This design was run with modified .lib files in place of the original ASAP7 PDK's. Gate delays, capacitances and power were changed (see the excerpt below), so these are not the results of the original ASAP7. The PDK's .lef, .gds and wire RC files are unchanged.

**src/rtl/rr_arbiter_ctrl_if.sv**
```systemverilog
// ============================================================================
// Module : rr_arbiter_ctrl_if
// Brief  : Request/grant bundle between requesters and the round-robin arbiter.
// Rev    : 1.0  initial release
// ============================================================================
`default_nettype none

interface rr_arbiter_ctrl_if #(
    parameter int N    = 4,
    parameter int ID_W = 2
);
    logic [N-1:0]    req;
    logic [N-1:0]    done;
    logic [N-1:0]    gnt;
    logic            gnt_valid;
    logic [ID_W-1:0] gnt_id;
    logic            timeout;

    // Requester side
    modport master (
        output req,
        output done,
        input  gnt,
        input  gnt_valid,
        input  gnt_id,
        input  timeout
    );

    // Arbiter side
    modport slave (
        input  req,
        input  done,
        output gnt,
        output gnt_valid,
        output gnt_id,
        output timeout
    );
endinterface

`default_nettype wire

```
**src/rtl/rr_arbiter_ctrl.sv**
```systemverilog
// ============================================================================
// Module : rr_arbiter_ctrl
// Brief  : Round-robin arbiter sharing one single-user unit among N requesters.
//          Optional forced release after MAX_HOLD cycles: define ARB_TIMEOUT_EN.
// Rev    : 1.0  initial release
// ============================================================================
`default_nettype none

module rr_arbiter_ctrl #(
    parameter int N        = 4,
    parameter int ID_W     = 2,
    parameter int MAX_HOLD = 8,
    parameter int CNT_W    = 4
) (
    input  wire logic         clk,
    input  wire logic         reset,
    rr_arbiter_ctrl_if.slave  bus
);

    typedef enum logic [0:0] {
        S_IDLE  = 1'b0,
        S_GRANT = 1'b1
    } state_t;

    localparam logic [ID_W-1:0] c_last_id = ID_W'(N - 1);

    state_t          r_state;
    logic [N-1:0]    r_gnt;
    logic [ID_W-1:0] r_gnt_id;
    logic            r_gnt_valid;
    logic            r_timeout;
    logic [ID_W-1:0] r_ptr;

    logic [ID_W-1:0] w_idx;
    logic [ID_W-1:0] w_pick;
    logic            w_any;
    logic            w_release;
    logic            w_force;
    logic [ID_W-1:0] w_ptr_next;

    // First requester at or after the priority pointer, wrapping around.
    always_comb begin
        w_any  = 1'b0;
        w_pick = '0;
        w_idx  = '0;
        for (int k = 0; k < N; k++) begin
            w_idx = ID_W'((int'(r_ptr) + k) % N);
            if (!w_any && bus.req[w_idx]) begin
                w_any  = 1'b1;
                w_pick = w_idx;
            end
        end
    end

    assign w_release  = bus.done[r_gnt_id] | ~bus.req[r_gnt_id];
    assign w_ptr_next = (r_gnt_id == c_last_id) ? '0 : r_gnt_id + ID_W'(1);

`ifdef ARB_TIMEOUT_EN
    localparam logic [CNT_W-1:0] c_hold_last = CNT_W'(MAX_HOLD - 1);
    localparam logic [CNT_W-1:0] c_hold_max  = CNT_W'(MAX_HOLD);

    logic [CNT_W-1:0] r_hold_cnt;

    assign w_force = (r_hold_cnt == c_hold_last);

    always_ff @(posedge clk or negedge reset) begin
        if (!reset) begin
            r_hold_cnt <= '0;
        end else if (r_state == S_IDLE || w_release || w_force) begin
            r_hold_cnt <= '0;
        end else if (r_hold_cnt != c_hold_max) begin
            r_hold_cnt <= r_hold_cnt + CNT_W'(1);
        end
    end
`else
    logic w_unused_cfg;

    assign w_force      = 1'b0;
    assign w_unused_cfg = ^{32'(MAX_HOLD), 32'(CNT_W)};
`endif

    always_ff @(posedge clk or negedge reset) begin
        if (!reset) begin
            r_state     <= S_IDLE;
            r_gnt       <= '0;
            r_gnt_id    <= '0;
            r_gnt_valid <= 1'b0;
            r_timeout   <= 1'b0;
            r_ptr       <= '0;
        end else begin
            r_timeout <= 1'b0;
            case (r_state)
                S_IDLE: begin
                    if (w_any) begin
                        r_state     <= S_GRANT;
                        r_gnt       <= N'(1) << w_pick;
                        r_gnt_id    <= w_pick;
                        r_gnt_valid <= 1'b1;
                    end
                end
                S_GRANT: begin
                    // A normal release wins over a coincident forced one.
                    if (w_release || w_force) begin
                        r_state     <= S_IDLE;
                        r_gnt       <= '0;
                        r_gnt_id    <= '0;
                        r_gnt_valid <= 1'b0;
                        r_ptr       <= w_ptr_next;
                        r_timeout   <= ~w_release;
                    end
                end
                default: begin
                    r_state     <= S_IDLE;
                    r_gnt       <= '0;
                    r_gnt_id    <= '0;
                    r_gnt_valid <= 1'b0;
                end
            endcase
        end
    end

    assign bus.gnt       = r_gnt;
    assign bus.gnt_id    = r_gnt_id;
    assign bus.gnt_valid = r_gnt_valid;
    assign bus.timeout   = r_timeout;

endmodule

`default_nettype wire

```
**src/flat_wrapper.sv**
```systemverilog
// flat-port wrapper written by rule: the top's interface ports become plain ports
module rr_arbiter_ctrl_flat 
#(
    parameter int N        = 4,
    parameter int ID_W     = 2,
    parameter int MAX_HOLD = 8,
    parameter int CNT_W    = 4
)
  (clk, reset, bus_req, bus_done, bus_gnt, bus_gnt_valid, bus_gnt_id, bus_timeout);
  rr_arbiter_ctrl_if #(.N(N), .ID_W(ID_W)) bus_i ();
  input  wire logic clk;
  input  wire logic reset;
  input wire logic [$bits(bus_i.req)-1:0] bus_req;
  input wire logic [$bits(bus_i.done)-1:0] bus_done;
  output wire logic [$bits(bus_i.gnt)-1:0] bus_gnt;
  output wire logic [$bits(bus_i.gnt_valid)-1:0] bus_gnt_valid;
  output wire logic [$bits(bus_i.gnt_id)-1:0] bus_gnt_id;
  output wire logic [$bits(bus_i.timeout)-1:0] bus_timeout;
  assign bus_i.req = bus_req;
  assign bus_i.done = bus_done;
  assign bus_gnt = bus_i.gnt;
  assign bus_gnt_valid = bus_i.gnt_valid;
  assign bus_gnt_id = bus_i.gnt_id;
  assign bus_timeout = bus_i.timeout;
  rr_arbiter_ctrl #(.N(N), .ID_W(ID_W), .MAX_HOLD(MAX_HOLD), .CNT_W(CNT_W)) u_core (.clk(clk), .reset(reset), .bus(bus_i));
endmodule
```
**config.mk**
```make
export PLATFORM = asap7
export DESIGN_NAME = rr_arbiter_ctrl_flat
export DESIGN_NICKNAME = d
export VERILOG_FILES = /design/src/rtl/rr_arbiter_ctrl_if.sv /design/src/rtl/rr_arbiter_ctrl.sv /design/src/flat_wrapper.sv
export SDC_FILE = /design/constraint.sdc
export NUM_CORES = 1
export LEC_CHECK = 0
export BUFFER_PORTS_ARGS = -buffer_cell BUFx2_ASAP7_75t_R
export CORE_MARGIN = 1
export CORE_UTILIZATION = 51
export CORNER = WC
export DETAILED_ROUTE_END_ITERATION = 10
export GPL_TIMING_DRIVEN = 0
export MAX_ROUTING_LAYER = M5
export PLACE_DENSITY_LB_ADDON = 0.25
export RECOVER_POWER = 50
export SLEW_MARGIN = 5
export SYNTH_ARGS = -nofsm -noshare
export SYNTH_HDL_FRONTEND = slang
export SYNTH_SLANG_ARGS = --single-unit
export WC_NLDM_LIB_FILES = /design/modified/asap7sc7p5t_AO_RVT_SS_nldm_211120.lib /design/modified/asap7sc7p5t_INVBUF_RVT_SS_nldm_220122.lib /design/modified/asap7sc7p5t_OA_RVT_SS_nldm_211120.lib /design/modified/asap7sc7p5t_SIMPLE_RVT_SS_nldm_211120.lib /design/modified/asap7sc7p5t_SEQ_RVT_SS_nldm_220123.lib
```
**constraint.sdc**
```tcl
# times in ps, capacitances in fF
create_clock -name clk -period 415 [get_ports clk]
set_clock_uncertainty 10 [all_clocks]
set_input_delay 20.75 -clock clk [delete_from_list [all_inputs] [get_ports clk]]
set_output_delay 20.75 -clock clk [all_outputs]
set_load 5 [all_outputs]
```
**asap7_excerpts/config.mk**
```make
# Some lines of asap7/config.mk
# A value set with ?= is a default, which the design's own settings replace.
export DONT_USE_CELLS          = *x1p*_ASAP7* *xp*_ASAP7*
export DONT_USE_CELLS          += SDF* ICG*
export IO_PLACER_H             ?= M4
export IO_PLACER_V             ?= M5
export MIN_ROUTING_LAYER       ?= M2
export MIN_CLK_ROUTING_LAYER   ?= M4
export MAX_ROUTING_LAYER       ?= M7
```
**asap7_excerpts/tech.lef**
```lef
# Some lines of asap7/lef/asap7_tech_1x_201209.lef
LAYER M2
  TYPE ROUTING ;
  DIRECTION HORIZONTAL ;
  WIDTH 0.018 ;
  PITCH 0.045 0.036 ;
END M2
LAYER M3
  TYPE ROUTING ;
  DIRECTION VERTICAL ;
  PITCH 0.036 ;
  WIDTH 0.018 ;
END M3
LAYER M4
  TYPE ROUTING ;
  DIRECTION HORIZONTAL ;
  PITCH 0.048 ;
  WIDTH 0.024 ;
END M4
LAYER M5
  TYPE ROUTING ;
  DIRECTION VERTICAL ;
  PITCH 0.048 ;
  WIDTH 0.024 ;
END M5
LAYER M6
  TYPE ROUTING ;
  DIRECTION HORIZONTAL ;
  PITCH 0.064 ;
  WIDTH 0.032 ;
END M6
LAYER M7
  TYPE ROUTING ;
  DIRECTION VERTICAL ;
  PITCH 0.064 ;
  WIDTH 0.032 ;
  TYPE ROUTING ;
  DIRECTION VERTICAL ;
END M7
# Some lines of asap7/lef/asap7sc7p5t_28_R_1x_220121a.lef
SITE asap7sc7p5t
  CLASS CORE ;
  SIZE 0.054 BY 0.270 ;
END asap7sc7p5t
```
**asap7_excerpts/setRC.tcl**
```tcl
# Some lines of asap7/setRC.tcl
# Resistance in kohm and capacitance in fF, per um of wire. Final timing uses extracted values instead.
set_layer_rc -layer M2 -resistance 4.62311E-02 -capacitance 1.84542E-01
set_layer_rc -layer M3 -resistance 3.63251E-02 -capacitance 1.53955E-01
set_layer_rc -layer M4 -resistance 2.03083E-02 -capacitance 1.89434E-01
set_layer_rc -layer M5 -resistance 1.93005E-02 -capacitance 1.71593E-01
set_layer_rc -layer M6 -resistance 1.18619E-02 -capacitance 1.76146E-01
set_layer_rc -layer M7 -resistance 1.25311E-02 -capacitance 1.47030E-01
set_wire_rc -signal -resistance 3.23151E-02 -capacitance 1.73323E-01
set_wire_rc -clock -resistance 5.13971E-02 -capacitance 1.44549E-01
```
**asap7_excerpts/modified/cells.lib**
```liberty
/* Modified .lib (not the original ASAP7 values) */
/* Excerpt of the modified library that the flow read. Cells: for some kinds of gate, the type with
   the most instances after synthesis (run 1). It also covers part of the worst setup path after
   synthesis (run 1). Delay tables are given for some arcs of that path, cut to the rows and columns
   near its slews and loads. Of an arc's conditions, only those that set its delay on the path are
   kept. The other tables are samples, cut to their first index points. All files have the units and
   conditions of the first. Other cells, attributes and tables are omitted. */
/* /design/modified/asap7sc7p5t_AO_RVT_SS_nldm_211120.lib (modified) */
library (asap7sc7p5t_AO_RVT_SS_nldm_211120) {
  delay_model : table_lookup;
  capacitive_load_unit (1,ff);
  leakage_power_unit : "1pW";
  time_unit : "1ps";
  voltage_unit : "1V";
  input_threshold_pct_fall : 50;
  input_threshold_pct_rise : 50;
  nom_voltage : 0.63;
  output_threshold_pct_fall : 50;
  output_threshold_pct_rise : 50;
  slew_lower_threshold_pct_fall : 10;
  slew_lower_threshold_pct_rise : 10;
  slew_upper_threshold_pct_fall : 90;
  slew_upper_threshold_pct_rise : 90;
  lu_table_template (delay_template_7x7_x1) {
    variable_1 : input_net_transition;
    variable_2 : total_output_net_capacitance;
  }
  power_lut_template (power_template_7x7_x1) {
    variable_1 : input_transition_time;
    variable_2 : total_output_net_capacitance;
  }
  cell (AO32x1_ASAP7_75t_R) {
    area : 0.11664;
    leakage_power () {
      value : 1121.86;
    }
    pin (Y) {
      direction : output;
      function : "(A1 * A2 * A3) + (B1 * B2)";
      max_capacitance : 46.08;
      timing () {
        related_pin : "A3";
        timing_sense : positive_unate;
        timing_type : combinational;
        when : "(A1 * A2 * B1 * !B2)";
        cell_fall (delay_template_7x7_x1) {
          index_1 ("20, 40, 80");
          index_2 ("0.72, 1.44, 2.88");
          values ( \
            "54.7819, 60.7612, 70.6859", \
            "60.4595, 66.4459, 76.3541", \
            "70.9729, 77.0886, 86.9726" \
          );
        }
      }
      internal_power () {
        related_pin : "B2";
        when : "(!A1 * !A2 * !A3 * B1)";
        rise_power (power_template_7x7_x1) {
          index_1 ("5, 10");
          index_2 ("0.72, 1.44");
          values ( \
            "0.110495, 0.113904", \
            "0.108611, 0.112163" \
          );
        }
      }
    }
    pin (A1) {
      direction : input;
      capacitance : 0.527685;
    }
    pin (A2) {
      direction : input;
      capacitance : 0.432625;
    }
    pin (A3) {
      direction : input;
      capacitance : 0.487204;
    }
    pin (B1) {
      direction : input;
      capacitance : 0.469393;
    }
    pin (B2) {
      direction : input;
      capacitance : 0.421596;
    }
  }
}
/* /design/modified/asap7sc7p5t_INVBUF_RVT_SS_nldm_220122.lib (modified) */
library (asap7sc7p5t_INVBUF_RVT_SS_nldm_211120) {
  lu_table_template (delay_template_7x7_x1) {
    variable_1 : input_net_transition;
    variable_2 : total_output_net_capacitance;
  }
  power_lut_template (power_template_7x7_x1) {
    variable_1 : input_transition_time;
    variable_2 : total_output_net_capacitance;
  }
  cell (BUFx4f_ASAP7_75t_R) {
    area : 0.11664;
    leakage_power () {
      value : 3168.32;
    }
    pin (Y) {
      direction : output;
      function : "A";
      max_capacitance : 184.32;
      timing () {
        related_pin : "A";
        timing_sense : positive_unate;
        timing_type : combinational;
        cell_rise (delay_template_7x7_x1) {
          index_1 ("5, 10, 20");
          index_2 ("2.88, 5.76, 11.52");
          values ( \
            "18.5856, 22.7863, 30.5218", \
            "19.9819, 24.1839, 31.918", \
            "23.0073, 27.201, 34.8673" \
          );
        }
      }
    }
    pin (A) {
      direction : input;
      capacitance : 0.958098;
    }
  }
  cell (INVx1_ASAP7_75t_R) {
    area : 0.04374;
    leakage_power () {
      value : 452.581;
    }
    pin (Y) {
      direction : output;
      function : "!A";
      max_capacitance : 46.08;
      timing () {
        related_pin : "A";
        timing_sense : negative_unate;
        timing_type : combinational;
        cell_rise (delay_template_7x7_x1) {
          index_1 ("40, 80");
          index_2 ("5.76, 11.52");
          values ( \
            "43.1705, 71.7735", \
            "55.02, 83.7119" \
          );
        }
      }
      internal_power () {
        related_pin : "A";
        rise_power (power_template_7x7_x1) {
          index_1 ("5, 10");
          index_2 ("0.72, 1.44");
          values ( \
            "0.11793, 0.119751", \
            "0.114559, 0.117154" \
          );
        }
      }
    }
    pin (A) {
      direction : input;
      capacitance : 0.700307;
    }
  }
}
/* /design/modified/asap7sc7p5t_OA_RVT_SS_nldm_211120.lib (modified) */
library (asap7sc7p5t_OA_RVT_SS_nldm_211120) {
  lu_table_template (delay_template_7x7_x1) {
    variable_1 : input_net_transition;
    variable_2 : total_output_net_capacitance;
  }
  cell (OAI21x1_ASAP7_75t_R) {
    area : 0.11664;
    leakage_power () {
      value : 1240.99;
    }
    pin (Y) {
      direction : output;
      function : "(!A1 * !A2) + (!B)";
      max_capacitance : 46.08;
      timing () {
        related_pin : "A2";
        timing_sense : negative_unate;
        timing_type : combinational;
        cell_fall (delay_template_7x7_x1) {
          index_1 ("10, 20");
          index_2 ("2.88, 5.76, 11.52");
          values ( \
            "25.1502, 39.6405, 68.4965", \
            "28.2119, 42.735, 71.6403" \
          );
        }
      }
    }
    pin (A1) {
      direction : input;
      capacitance : 1.1105;
    }
    pin (A2) {
      direction : input;
      capacitance : 0.944316;
    }
    pin (B) {
      direction : input;
      capacitance : 1.26096;
    }
  }
}
/* /design/modified/asap7sc7p5t_SIMPLE_RVT_SS_nldm_211120.lib (modified) */
library (asap7sc7p5t_SIMPLE_RVT_SS_nldm_211120) {
  lu_table_template (delay_template_7x7_x1) {
    variable_1 : input_net_transition;
    variable_2 : total_output_net_capacitance;
  }
  cell (AND2x2_ASAP7_75t_R) {
    area : 0.08748;
    leakage_power () {
      value : 1897.11;
    }
    pin (Y) {
      direction : output;
      function : "(A * B)";
      max_capacitance : 92.16;
      timing () {
        related_pin : "A";
        timing_sense : positive_unate;
        timing_type : combinational;
        cell_rise (delay_template_7x7_x1) {
          index_1 ("5, 10, 20");
          index_2 ("1.44, 2.88, 5.76");
          values ( \
            "25.7818, 30.9513, 40.0564", \
            "27.081, 32.2479, 41.3594", \
            "29.4677, 34.6186, 43.7272" \
          );
        }
      }
    }
    pin (A) {
      direction : input;
      capacitance : 0.528045;
    }
    pin (B) {
      direction : input;
      capacitance : 0.578658;
    }
  }
  cell (NAND2x2_ASAP7_75t_R) {
    area : 0.1458;
    leakage_power () {
      value : 1264.67;
    }
    pin (Y) {
      direction : output;
      function : "(!A) + (!B)";
      max_capacitance : 92.16;
      timing () {
        related_pin : "A";
        timing_sense : negative_unate;
        timing_type : combinational;
        cell_rise (delay_template_7x7_x1) {
          index_1 ("5, 10");
          index_2 ("1.44, 2.88");
          values ( \
            "17.5252, 23.0967", \
            "19.3931, 25.0505" \
          );
        }
      }
    }
    pin (A) {
      direction : input;
      capacitance : 1.86287;
    }
    pin (B) {
      direction : input;
      capacitance : 1.98739;
    }
  }
  cell (NOR2x1_ASAP7_75t_R) {
    area : 0.08748;
    leakage_power () {
      value : 906.195;
    }
    pin (Y) {
      direction : output;
      function : "(!A * !B)";
      max_capacitance : 46.08;
      timing () {
        related_pin : "A";
        timing_sense : negative_unate;
        timing_type : combinational;
        cell_rise (delay_template_7x7_x1) {
          index_1 ("5, 10, 20");
          index_2 ("0.72, 1.44, 2.88");
          values ( \
            "11.5741, 15.4337, 23.0686", \
            "12.9287, 16.817, 24.4833", \
            "15.2738, 19.1911, 26.904" \
          );
        }
      }
    }
    pin (A) {
      direction : input;
      capacitance : 1.13765;
    }
    pin (B) {
      direction : input;
      capacitance : 1.15634;
    }
  }
  cell (OR3x1_ASAP7_75t_R) {
    area : 0.08748;
    pin (Y) {
      direction : output;
      function : "(A) + (B) + (C)";
      max_capacitance : 46.08;
      timing () {
        related_pin : "A";
        timing_sense : positive_unate;
        timing_type : combinational;
        cell_rise (delay_template_7x7_x1) {
          index_1 ("40, 80");
          index_2 ("0.72, 1.44");
          values ( \
            "21.7979, 25.3849", \
            "27.0896, 30.7426" \
          );
        }
      }
    }
    pin (A) {
      direction : input;
      capacitance : 0.433851;
    }
    pin (B) {
      direction : input;
      capacitance : 0.403613;
    }
    pin (C) {
      direction : input;
      capacitance : 0.404025;
    }
  }
  cell (OR3x2_ASAP7_75t_R) {
    area : 0.10206;
    pin (Y) {
      direction : output;
      function : "(A) + (B) + (C)";
      max_capacitance : 92.16;
      timing () {
        related_pin : "B";
        timing_sense : positive_unate;
        timing_type : combinational;
        cell_fall (delay_template_7x7_x1) {
          index_1 ("40, 80");
          index_2 ("2.88, 5.76");
          values ( \
            "48.9161, 56.3314", \
            "55.3579, 62.8247" \
          );
        }
      }
    }
    pin (A) {
      direction : input;
      capacitance : 0.434295;
    }
    pin (B) {
      direction : input;
      capacitance : 0.40192;
    }
    pin (C) {
      direction : input;
      capacitance : 0.425254;
    }
  }
  cell (OR4x1_ASAP7_75t_R) {
    area : 0.10206;
    leakage_power () {
      value : 619.77;
    }
    pin (Y) {
      direction : output;
      function : "(A) + (B) + (C) + (D)";
      max_capacitance : 46.08;
    }
    pin (A) {
      direction : input;
      capacitance : 0.437651;
    }
    pin (B) {
      direction : input;
      capacitance : 0.402805;
    }
    pin (C) {
      direction : input;
      capacitance : 0.399624;
    }
    pin (D) {
      direction : input;
      capacitance : 0.414707;
    }
  }
  cell (TIEHIx1_ASAP7_75t_R) {
    area : 0.04374;
    leakage_power () {
      value : 1.13981;
    }
    pin (H) {
      direction : output;
      function : "1";
    }
  }
  cell (XOR2x2_ASAP7_75t_R) {
    area : 0.16038;
    leakage_power () {
      value : 2731.97;
    }
    pin (Y) {
      direction : output;
      function : "(A * !B) + (!A * B)";
      max_capacitance : 92.16;
      timing () {
        related_pin : "A";
        timing_sense : positive_unate;
        timing_type : combinational;
        when : "!B";
        cell_rise (delay_template_7x7_x1) {
          index_1 ("5, 10, 20");
          index_2 ("1.44, 2.88");
          values ( \
            "38.552, 45.6777", \
            "40.2519, 47.3624", \
            "43.1802, 50.2905" \
          );
        }
      }
    }
    pin (A) {
      direction : input;
      capacitance : 1.01671;
    }
    pin (B) {
      direction : input;
      capacitance : 1.08139;
    }
  }
}
/* /design/modified/asap7sc7p5t_SEQ_RVT_SS_nldm_220123.lib (modified) */
library (asap7sc7p5t_SEQ_RVT_SS_nldm_220123) {
  lu_table_template (delay_template_7x7) {
    variable_1 : input_net_transition;
    variable_2 : total_output_net_capacitance;
  }
  power_lut_template (passive_power_template_7x1) {
    variable_1 : input_transition_time;
  }
  cell (DFFASRHQNx1_ASAP7_75t_R) {
    area : 0.37908;
    leakage_power () {
      value : 4164.57;
    }
    pin (QN) {
      direction : output;
      function : "IQN";
      max_capacitance : 46.08;
      timing () {
        related_pin : "CLK";
        timing_sense : non_unate;
        timing_type : rising_edge;
        cell_fall (delay_template_7x7) {
          index_1 ("5, 10");
          index_2 ("0.72, 1.44, 2.88, 5.76");
          values ( \
            "60.259, 67.2738, 77.9205, 93.333", \
            "61.6331, 68.6637, 79.3125, 94.7145" \
          );
        }
      }
    }
    pin (CLK) {
      direction : input;
      capacitance : 0.499079;
      internal_power () {
        when : "(!D * !RESETN * !SETN * !QN)";
        rise_power (passive_power_template_7x1) {
          index_1 ("5, 10, 20");
          values ( \
            "0.248354, 0.246514, 0.243601" \
          );
        }
      }
    }
    pin (D) {
      direction : input;
      capacitance : 0.606983;
    }
    pin (RESETN) {
      direction : input;
      capacitance : 0.809629;
    }
    pin (SETN) {
      direction : input;
      capacitance : 1.18037;
    }
    ff (IQN,IQNN) {
      clear : "!SETN";
      clocked_on : "CLK";
      next_state : "!D";
      preset : "!RESETN";
    }
  }
}
```
# results with the modified .lib
# The excerpt's cells in the synthesized netlist (run 1)
# synth_cells_by_type
cell,n,area_um2
INVx1,13,0.569
DFFASRHQNx1,10,3.791
AO32x1,5,0.583
OR4x1,5,0.510
AND2x2,5,0.437
OAI21x1,3,0.350
NOR2x1,2,0.175
XOR2x2,1,0.160
NAND2x2,1,0.146
BUFx4f,1,0.117
OR3x2,1,0.102
OR3x1,1,0.087
TIEHIx1,1,0.044
other types (12),16,1.648
total,65,8.719

# Worst setup path after synthesis (run 1), arc by arc
# Ideal clock, no wire load.
# synth_launch
path_type,flip-flop to flip-flop
launch_clk_at_ps,0.0
# synth_path_arcs
cell,pins,edges,input_slew_ps,load_cap_fF,cell_delay_ps
DFFASRHQNx1,CLK->QN,rise->fall,0.0,2.58,74.3
INVx1,A->Y,fall->rise,42.7,6.80,49.1
OR3x1,A->Y,rise->rise,79.4,0.94,28.1
OAI21x1,A2->Y,rise->fall,14.8,3.79,31.2
OR3x2,B->Y,fall->fall,58.4,3.49,53.5
AO32x1,A3->Y,fall->fall,25.0,0.60,55.2
# synth_path_end
arrival_time_ps,291.4
required_ps,394.7
slack_ps,103.3

# results with the modified .lib
==> results of run 1 <==
layout by cell type (no fill, tap or decap):
master       count
OA211x2          1
BUFx2           22
NAND2x2          1
AND3x1           1
OAI21x1          3
OR3x1            1
TIEHIx1         10
AND2x2           5
NAND2x1          1
TIELOx1          1
AO21x1           4
OR4x2            1
AO32x1           5
OA21x2           2
OR3x2            1
AO221x1          1
NOR2x1           2
AOI21x1          1
XOR2x2           1
DFFASRHQNx1     10
BUFx4f           1
NOR3x1           1
OR4x1            5
INVx1           13
OA22x2           1
registers in the layout (all words and copies together), names as in the netlist:
signal	cells
u_core.bus.gnt	4
u_core.bus.gnt_id	2
u_core.r_ptr	2
u_core.bus.gnt_valid	1
u_core.r_state	1
worst paths after layout:
check / slack [ps] / endpoint / cells after the start / from
min reg2reg: 75 / u_core.r_ptr[0] / 1 / u_core.r_ptr[0]
min: 4 / u_core.bus.gnt_id[1] / 3 / reset
min in group clk: 34 / u_core.r_state / 5 / bus_done[1]
max: 90 / u_core.bus.gnt[1] / 5 / u_core.r_ptr[1]
max reg2reg: 90 / u_core.bus.gnt[1] / 5 / u_core.r_ptr[1]
max in group asynchronous: 372 / u_core.bus.gnt[0] / 3 / reset
power by group:
part           leakage [nW]  switching, mW  total, mW  internal, mW
sequential             23.5        0.00792     0.0528        0.0449
clock                  2.38        0.00774     0.0134       0.00564
combinational          56.0         0.0488     0.0877        0.0389
total                  81.8         0.0644      0.154        0.0894
cell usage after synthesis:
master       count  area (um^2)
BUFx2            1      0.07290
AO221x1          1       0.1458
AND3x1           1      0.08748
NOR3x1           1       0.1604
OR3x1            1      0.08748
BUFx4f           1       0.1166
OAI21x1          3       0.3499
XOR2x2           1       0.1604
NAND2x1          1      0.08748
NAND2x2          1       0.1458
OA22x2           1       0.1458
AO32x1           5       0.5832
TIEHIx1          1      0.04374
OA211x2          1       0.1166
OA21x2           2       0.2041
AND2x2           5       0.4374
OR4x1            5       0.5103
INVx1           13       0.5686
OR4x2            1       0.1166
TIELOx1          1      0.04374
NOR2x1           2       0.1750
AOI21x1          1       0.1166
OR3x2            1       0.1021
AO21x1           4       0.3499
DFFASRHQNx1     10        3.791
tightest hold or removal path, cell delays in order:
cell and delay, ps:
BUFx2 15, BUFx2 18, BUFx2 38
kinds of logic after synthesis:
group	count (synthesis)
other	2
buffers and inverters	15
flip-flops	10
AO/OA/AOI/OAI	18
XOR/XNOR	1
AND/OR/NAND/NOR	19
metal layers:
layer | part of all wire [%] | up-vias | routed length, um | GRT usage, %
M7 | 0 | - | 0 | -
M6 | 0 | 0 | 0 | -
M5 | 8.9 | 0 | 15 | 4.369
M4 | 11 | 17 | 19 | 2.719
M3 | 46 | 44 | 77 | 11.42
M2 | 33 | 366 | 56 | 12.42
M1 | - | 275 | - | -
layout make-up:
| class | instances | area [um^2] | share of cell area (%) |
|---|---|---|---|
| sequential | 10 | 3.791 | 32.91 |
| tie | 11 | 0.4811 | 4.177 |
| timing repair buffer | 18 | 1.312 | 11.39 |
| clock buffer | 3 | 0.2187 | 1.899 |
| inverter | 13 | 0.5686 | 4.937 |
| multi-input combinational | 38 | 4.082 | 35.44 |
| buffer | 2 | 0.1895 | 1.646 |
| tap | 30 | 0.8748 | 7.595 |
per-stage QoR:
stage / cell area, um^2 / power, mW
2_1_floorplan: 9.113 / 0.1246
3_3_place_gp: 11.15 / 0.1401
3_5_place_dp: 11.15 / 0.1409
4_1_cts: 11.52 / 0.1542
5_1_grt: 11.52 / 0.1591
6_report: 11.52 / 0.1540
==> out/metrics.csv, run 1 <==
metric,value,unit
largest family of logic cells by synthesized area,compound AO/OA/AOI/OAI gates,
initial DRC count,12,
crit-path cells,AND2x2 -> AO21x1 -> AO221x1 -> NOR2x1 -> AO32x1,
"Clk Latency, worst-skew pair",46,ps
Post CTS Setup Buffer Count,0,
Antenna diodes,0,
Mapped Area,8.719,um^2
Placer Congestion,0.5088,
max-slew violations,0,
compound-cell area share of the yosys netlist,23.08,%
clock buffer depth,2,
cell class contributing the biggest share of worst-path delay,compound AO/OA/AOI/OAI gates,
CP Data Arrival Time,337,ps
Place WS,94.14,ps
PD cells,13370,nW/um^2
area grow syn2layout,32.10,%
crit path launch type,flop,
sequential-to-total area share from yosys stat,43.48,%
crit end category,flop,
Ys Warns,1,
fmax,3.076,GHz
CP Class,reg2reg,
Worst Max-Slew Pin Slew,114.9,ps
Initial Util,52.46,%
cts hold-fix bufs,2,
Worst Hold Class,in2async,
# setup viols final,0,
Fin. Hold Viols,0,
WHS,3.983,ps
wire per inst,1.352,um
max-cap viol count,0,
post-cts resize count,0,
CTS tree,built,
Cell variety after synth,25,
I/O Buffers,16,
gr ovfl total,0,
syn avg cell area,0.1341,um^2
"slowest stage delay, CP",82,ps
fin util,69.30,%
Die Y,6.134,um
"flops & latches, synth",10,
Non-Filler Instances,125,
via density per instance,5.616,
post-route ant nets,0,
fill cell count,96,
crit path buf inv count,0,
vias post-DR,702,
Final period util,78.34,%
"Reg clk slew, reported paths",25,ps
Mapped Cells,65,
largest net degree at the start of global routing,11,
status,"finished, final reports clean",
CTS Sinks,10,
dpl cells,120,
XOR/XNOR share of the synthesized area,1.839,%
share of cells above drive strength 1,37.89,%
Simple-Gate Fraction of Synth Area,21.91,%
die extent in x,6.134,um
Final min period,325.1,ps
Max VDD drop,4.037,mV
synthesized-area fraction occupied by adder cells,0,%
Max-slew headroom,64.10,%
fin worst setup slack,89.89,ps
CP Max Fanout,4,
drt pass-1 iters,3,
Post-Route WL,169,um
Detailed Place HPWL,138.9,um
setup TNS,0,ps
vias in the first global route,670,
first-pass GRT wire length,282,um
Core Region,16.62,um^2
full die area,37.63,um^2
Worst path slowest cell,DFFASRHQNx1,
depth of the CTS H-tree,1,
leak pwr,81.82,nW
root buf cell,BUFx2,
# DRC,0,
unrepaired setup endpoints after global routing,false,
Nets,107,
CP required,427,ps
total track usage,8.118,%
count of boundary I/O pins,18,
Row Count,15,
CTS Buf Count,3,
No activity file was read; power rests on OpenSTA's default activity.
==> run 2: changes to the inputs <==
- clock period: 415 -> 330 ps (I/O delays scaled with it)
# results with the modified .lib
==> out/metrics.csv, run 2 (synthesis results as in run 1) <==
metric,value,unit,change
Worst Hold Class,in2async,,unchanged
fmax,3.102,GHz,was 3.076 GHz
Post-Route WL,174,um,was 169 um
CP Class,reg2reg,,unchanged
WHS,-0.03867,ps,was 3.983 ps
"Reg clk slew, reported paths",25,ps,about the same
Die Y,6.134,um,unchanged
GRT M4 Usage,2.719,%,unchanged
# setup viols final,0,,unchanged
Final Power,199.1,uW,was 154.0 uW
post-route ant nets,0,,unchanged
Clk pwr share,8.5,%,was 8.7%
root buf cell,BUFx2,,unchanged
drt pass-1 iters,3,,unchanged
CP required,342,ps,was 427 ps
Reg power frac,33.2,%,was 34.3%
switch share,41.70,%,was 41.85%
"commonest non-fill, non-tap cells in the layout","BUFx2, INVx1, DFFASRHQNx1, TIEHIx1",,unchanged
Final min period,322.3,ps,was 325.1 ps
CP Data Arrival Time,334,ps,was 337 ps
GR peak layer,M2,,unchanged
CTS Buf Count,3,,unchanged
Row Count,15,,unchanged
die extent in x,6.134,um,unchanged
vias post-DR,709,,was 702
first-pass GRT wire length,282,um,unchanged
RR Startpoint,u_core.r_ptr[1],,unchanged
Worst path slowest cell,DFFASRHQNx1,,unchanged
vias in the first global route,670,,unchanged
clock buffer depth,2,,unchanged
Worst Max-Slew Pin Slew,118.2,ps,was 114.9 ps
PD cells,16980,nW/um^2,was 13370 nW/um^2
depth of the CTS H-tree,1,,unchanged
initial DRC count,6,,was 12
max-slew violations,0,,unchanged
status,"finished, violations left",,"was finished, final reports clean"
"slowest stage delay, CP",77,ps,was 82 ps
leak pwr,85.31,nW,was 81.82 nW
"most common cell after layout, fill and taps aside",BUFx2,,unchanged
full die area,37.63,um^2,unchanged
combinational share of power,58.4,%,was 57.0%
Fin. Hold Viols,1,,was 0
Max VDD drop,5.185,mV,was 4.037 mV
violated checks,hold timing,,
cell class contributing the biggest share of worst-path delay,compound AO/OA/AOI/OAI gates,,unchanged
crit end category,flop,,unchanged
wire per inst,1.370,um,was 1.352 um
area grow syn2layout,34.45,%,was 32.10%
Placer Congestion,0.5088,,unchanged
crit path buf inv count,2,,was 0
CTS Sinks,10,,unchanged
largest net degree at the start of global routing,11,,unchanged
total track usage,8.118,%,unchanged
"Clk Latency, worst-skew pair",46,ps,about the same
# DRC,0,,unchanged
max FFs per register,4,,unchanged
Core Region,16.62,um^2,unchanged
M2 Use GR,12.42,%,unchanged
fin util,70.53,%,was 69.30%
Critical path origin,u_core.r_ptr[1],,unchanged
M3 usage,11.42,%,unchanged
gr ovfl total,0,,unchanged
Final period util,97.68,%,was 78.34%
cell internal pwr,116.0,uW,was 89.45 uW
Antenna diodes,0,,unchanged
Detailed Place HPWL,138.9,um,unchanged
I/O Buffers,16,,unchanged
count of boundary I/O pins,18,,unchanged
crit-path cells,BUFx3 -> INVx3 -> AO21x1 -> AO221x1 -> AND2x2 -> AO32x1,,was AND2x2 -> AO21x1 -> AO221x1 -> NOR2x1 -> AO32x1
Nets,109,,was 107
via density per instance,5.583,,was 5.616
Initial Util,52.46,%,unchanged
CP Max Fanout,4,,unchanged
CTS tree,built,,unchanged
share of cells above drive strength 1,40.21,%,was 37.89%
max-cap viol count,0,,unchanged
crit path launch type,flop,,unchanged
Psw,83.03,uW,was 64.43 uW
Max-slew headroom,63.07,%,was 64.10%
## run 2: layout make-up
cell class / instances / area (um^2)
inverter: 13 / 0.5978
clock buffer: 3 / 0.2187
fill: 95 / 4.899
buffer: 2 / 0.1895
tie: 11 / 0.4811
timing repair buffer: 20 / 1.487
sequential: 10 / 3.791
tap: 30 / 0.8748
multi-input combinational: 38 / 4.082
## run 2: power groups by stage
stage	registers [mW]	clock network, mW	logic [mW]
floorplan	0.0659	0	0.0909
global placement	0.0669	0	0.109
detailed placement	0.0672	0	0.110
CTS	0.0664	0.0168	0.111
global route	0.0667	0.0180	0.121
finish	0.0660	0.0169	0.116
## run 2: metrics by stage
step                area (um^2)  hold slack [ps]  setup slack (ps)  TNS, ps  cells
floorplan                 9.113           -14.69             18.27        0     74
global placement          11.15            17.14             10.96        0    120
detailed placement        11.15            18.10             9.139        0    120
CTS                       11.52            1.908             4.502        0    125
global route              11.72           0.3823           -0.8151  -0.8151    127
finish                    11.72         -0.03867             7.669        0    127
## run 2: path summary, 6_finish.rpt
kind                                   endpoint  slack (ps)  cells after the start
min reg2reg                     u_core.r_ptr[0]          76                      1
min                        u_core.bus.gnt_id[1]       -0.04                      3
max in group asynchronous     u_core.bus.gnt[0]         292                      3
max                           u_core.bus.gnt[0]           8                      6
min in group clk                 u_core.r_state          29                      5
max reg2reg                   u_core.bus.gnt[0]           8                      6
## run 2: routing by layer
layer | part of all wire (%) | wire length, um
M4 | 10 | 18
M3 | 47 | 82
M7 | 0 | 0
M2 | 33 | 58
M6 | 0 | 0
M5 | 8.6 | 15
## run 2: timing repair
| action | 4_1_cts | 5_1_grt |
|---|---|---|
| resized for setup | 0 | 2 |
| setup endpoints to repair | 0 | 4 |
| hold buffers | 2 | 0 |
| setup buffers | 0 | 2 |
| endpoints found under the hold margin | 10 | 0 |
## run 2: worst register-to-register path: cells and delay by family (launching register included)
family          cells  stage delay, ps
compound gates      3             134
buf+inv             2              43
flops               1              77
simple gates        1              34
==> run 3: changes to the inputs <==
- BUFFER_PORTS_ARGS: -buffer_cell BUFx2_ASAP7_75t_R -> -buffer_cell BUFx4_ASAP7_75t_R
# results with the modified .lib
==> out/metrics.csv, run 3 (synthesis results as in run 1) <==
metric,value,unit,change
status,"finished, final reports clean",,"was finished, violations left"
CP required,343,ps,was 342 ps
Final period util,98.73,%,was 97.68%
Fin. Hold Viols,0,,was 1
vias post-DR,731,,was 709
GR peak layer,M3,,was M2
GRT M4 Usage,2.600,%,was 2.719%
root buf cell,BUFx2,,unchanged
switch share,40.31,%,was 41.70%
Max VDD drop,5.824,mV,was 5.185 mV
PD cells,17100,nW/um^2,was 16980 nW/um^2
CP Class,reg2reg,,unchanged
fmax,3.069,GHz,was 3.102 GHz
Worst Hold Class,in2async,,unchanged
M3 usage,13.13,%,was 11.42%
gr ovfl total,0,,unchanged
# setup viols final,0,,unchanged
Reg power frac,31.9,%,was 33.2%
I/O Buffers,16,,unchanged
Final min period,325.8,ps,was 322.3 ps
# DRC,0,,unchanged
crit path launch type,flop,,unchanged
Post-Route WL,177,um,was 174 um
Die Y,6.134,um,unchanged
cell internal pwr,124.2,uW,was 116.0 uW
die extent in x,6.134,um,unchanged
drt pass-1 iters,2,,was 3
"Reg clk slew, reported paths",28,ps,was 25 ps
largest net degree at the start of global routing,11,,unchanged
Max-slew headroom,62.44,%,was 63.07%
max FFs per register,4,,unchanged
wire per inst,1.394,um,was 1.370 um
post-route ant nets,0,,unchanged
CP Max Fanout,4,,unchanged
Clk pwr share,10.6,%,was 8.5%
Placer Congestion,0.5082,,was 0.5088
crit end category,flop,,unchanged
full die area,37.63,um^2,unchanged
crit path buf inv count,1,,was 2
flop-to-flop setup slack,4,ps,was 8 ps
Initial Util,52.46,%,unchanged
combinational share of power,57.4,%,was 58.4%
Row Count,15,,unchanged
area grow syn2layout,39.63,%,was 34.45%
max-slew violations,0,,unchanged
Worst path slowest cell,DFFASRHQNx1,,unchanged
CTS Sinks,10,,unchanged
CP Data Arrival Time,339,ps,was 334 ps
via density per instance,5.756,,was 5.583
"slowest stage delay, CP",82,ps,was 77 ps
"Clk Latency, worst-skew pair",47,ps,was 46 ps
M2 Use GR,12.60,%,was 12.42%
leak pwr,96.67,nW,was 85.31 nW
"commonest non-fill, non-tap cells in the layout","BUFx4, INVx1, DFFASRHQNx1, TIEHIx1, BUFx2",,"was BUFx2, INVx1, DFFASRHQNx1, TIEHIx1"
WHS,5.405,ps,was -0.03867 ps
share of cells above drive strength 1,39.18,%,was 40.21%
Nets,108,,was 109
crit-path cells,INVx1 -> AO21x1 -> AO221x1 -> AND2x2 -> AO32x1,,was BUFx3 -> INVx3 -> AO21x1 -> AO221x1 -> AND2x2 -> AO32x1
vias in the first global route,695,,was 670
Psw,83.90,uW,was 83.03 uW
first-pass GRT wire length,291,um,was 282 um
"most common cell after layout, fill and taps aside",BUFx4,,was BUFx2
max-cap viol count,0,,unchanged
Core Region,16.62,um^2,unchanged
Final Power,208.2,uW,was 199.1 uW
CTS Buf Count,3,,unchanged
initial DRC count,3,,was 6
total track usage,8.102,%,was 8.118%
Detailed Place HPWL,140.6,um,was 138.9 um
Worst Max-Slew Pin Slew,120.2,ps,was 118.2 ps
cell class contributing the biggest share of worst-path delay,compound AO/OA/AOI/OAI gates,,unchanged
count of boundary I/O pins,18,,unchanged
depth of the CTS H-tree,1,,unchanged
clock buffer depth,2,,unchanged
CTS tree,built,,unchanged
Antenna diodes,0,,unchanged
-- run 3: cell types whose count changed in the layout (fill, tap and decap cells not counted) --
cell | previous run | this run
BUFx4 | 0 | 16
BUFx4f | 1 | 2
INVx1 | 12 | 13
INVx3 | 1 | 0
BUFx2 | 22 | 7
BUFx3 | 2 | 0
-- run 3: worst register-to-register path, stage delays in order (launching register included) --
cell and delay (ps):
DFFASRHQNx1 82, INVx1 31, AO21x1 39, AO221x1 61
AND2x2 37, AO32x1 41
-- run 3: power groups by stage --
| stage | clock, mW | combinational (mW) | sequential, mW |
|---|---|---|---|
| 3_3_place_gp | 0 | 0.116 | 0.0669 |
| 5_1_grt | 0.0231 | 0.124 | 0.0673 |
| 4_1_cts | 0.0221 | 0.118 | 0.0664 |
| 6_report | 0.0221 | 0.120 | 0.0665 |
| 3_5_place_dp | 0 | 0.117 | 0.0672 |
| 2_1_floorplan | 0 | 0.0909 | 0.0659 |
-- run 3: metal layers --
| layer | up-vias | wire length [um] |
|---|---|---|
| M5 | 0 | 7 |
| M4 | 12 | 16 |
| M3 | 39 | 94 |
| M2 | 402 | 59 |
| M1 | 278 | - |
| M6 | 0 | 0 |
| M7 | - | 0 |
-- run 3: cell type report --
type                    count  area (um^2)
flip-flops and latches     10        3.791
repair buffers             19        1.852
tie cells                  11       0.4811
clock buffers               4       0.3353
plain buffers               2       0.1895
inverters                  13       0.5686
well taps                  30       0.8748
fillers                    92        4.447
multi-input cells          38        4.082
-- run 3: repair_timing --
action                                 4_1_cts  5_1_grt
resized for setup                            0        0
hold buffers                                 2        0
setup endpoints to repair                    0        1
setup buffers                                0        1
endpoints found under the hold margin       10        0
-- run 3: stage by stage --
stage               cells  setup WS (ps)  area (um^2)  TNS (ps)  util, %
finish                127          4.199        12.17         0    73.25
global route          127         -1.194        12.17    -1.194    73.25
CTS                   126          6.946        12.10         0    72.81
detailed placement    120          9.525        11.62         0    69.91
global placement      120          13.71        11.62         0    69.91
floorplan              74          18.27        9.113         0        -
-- run 3: path summary, 6_finish.rpt --
path                                       from                 to  depth (start not counted)
worst max-delay path            u_core.r_ptr[1]  u_core.bus.gnt[0]                          5
max in group asynchronous                 reset  u_core.bus.gnt[3]                          3
worst min-delay path                      reset    u_core.r_ptr[1]                          3
min in group clk                    bus_done[1]     u_core.r_state                          5
worst min register to register  u_core.r_ptr[0]    u_core.r_ptr[0]                          1
worst max register to register  u_core.r_ptr[1]  u_core.bus.gnt[0]                          5
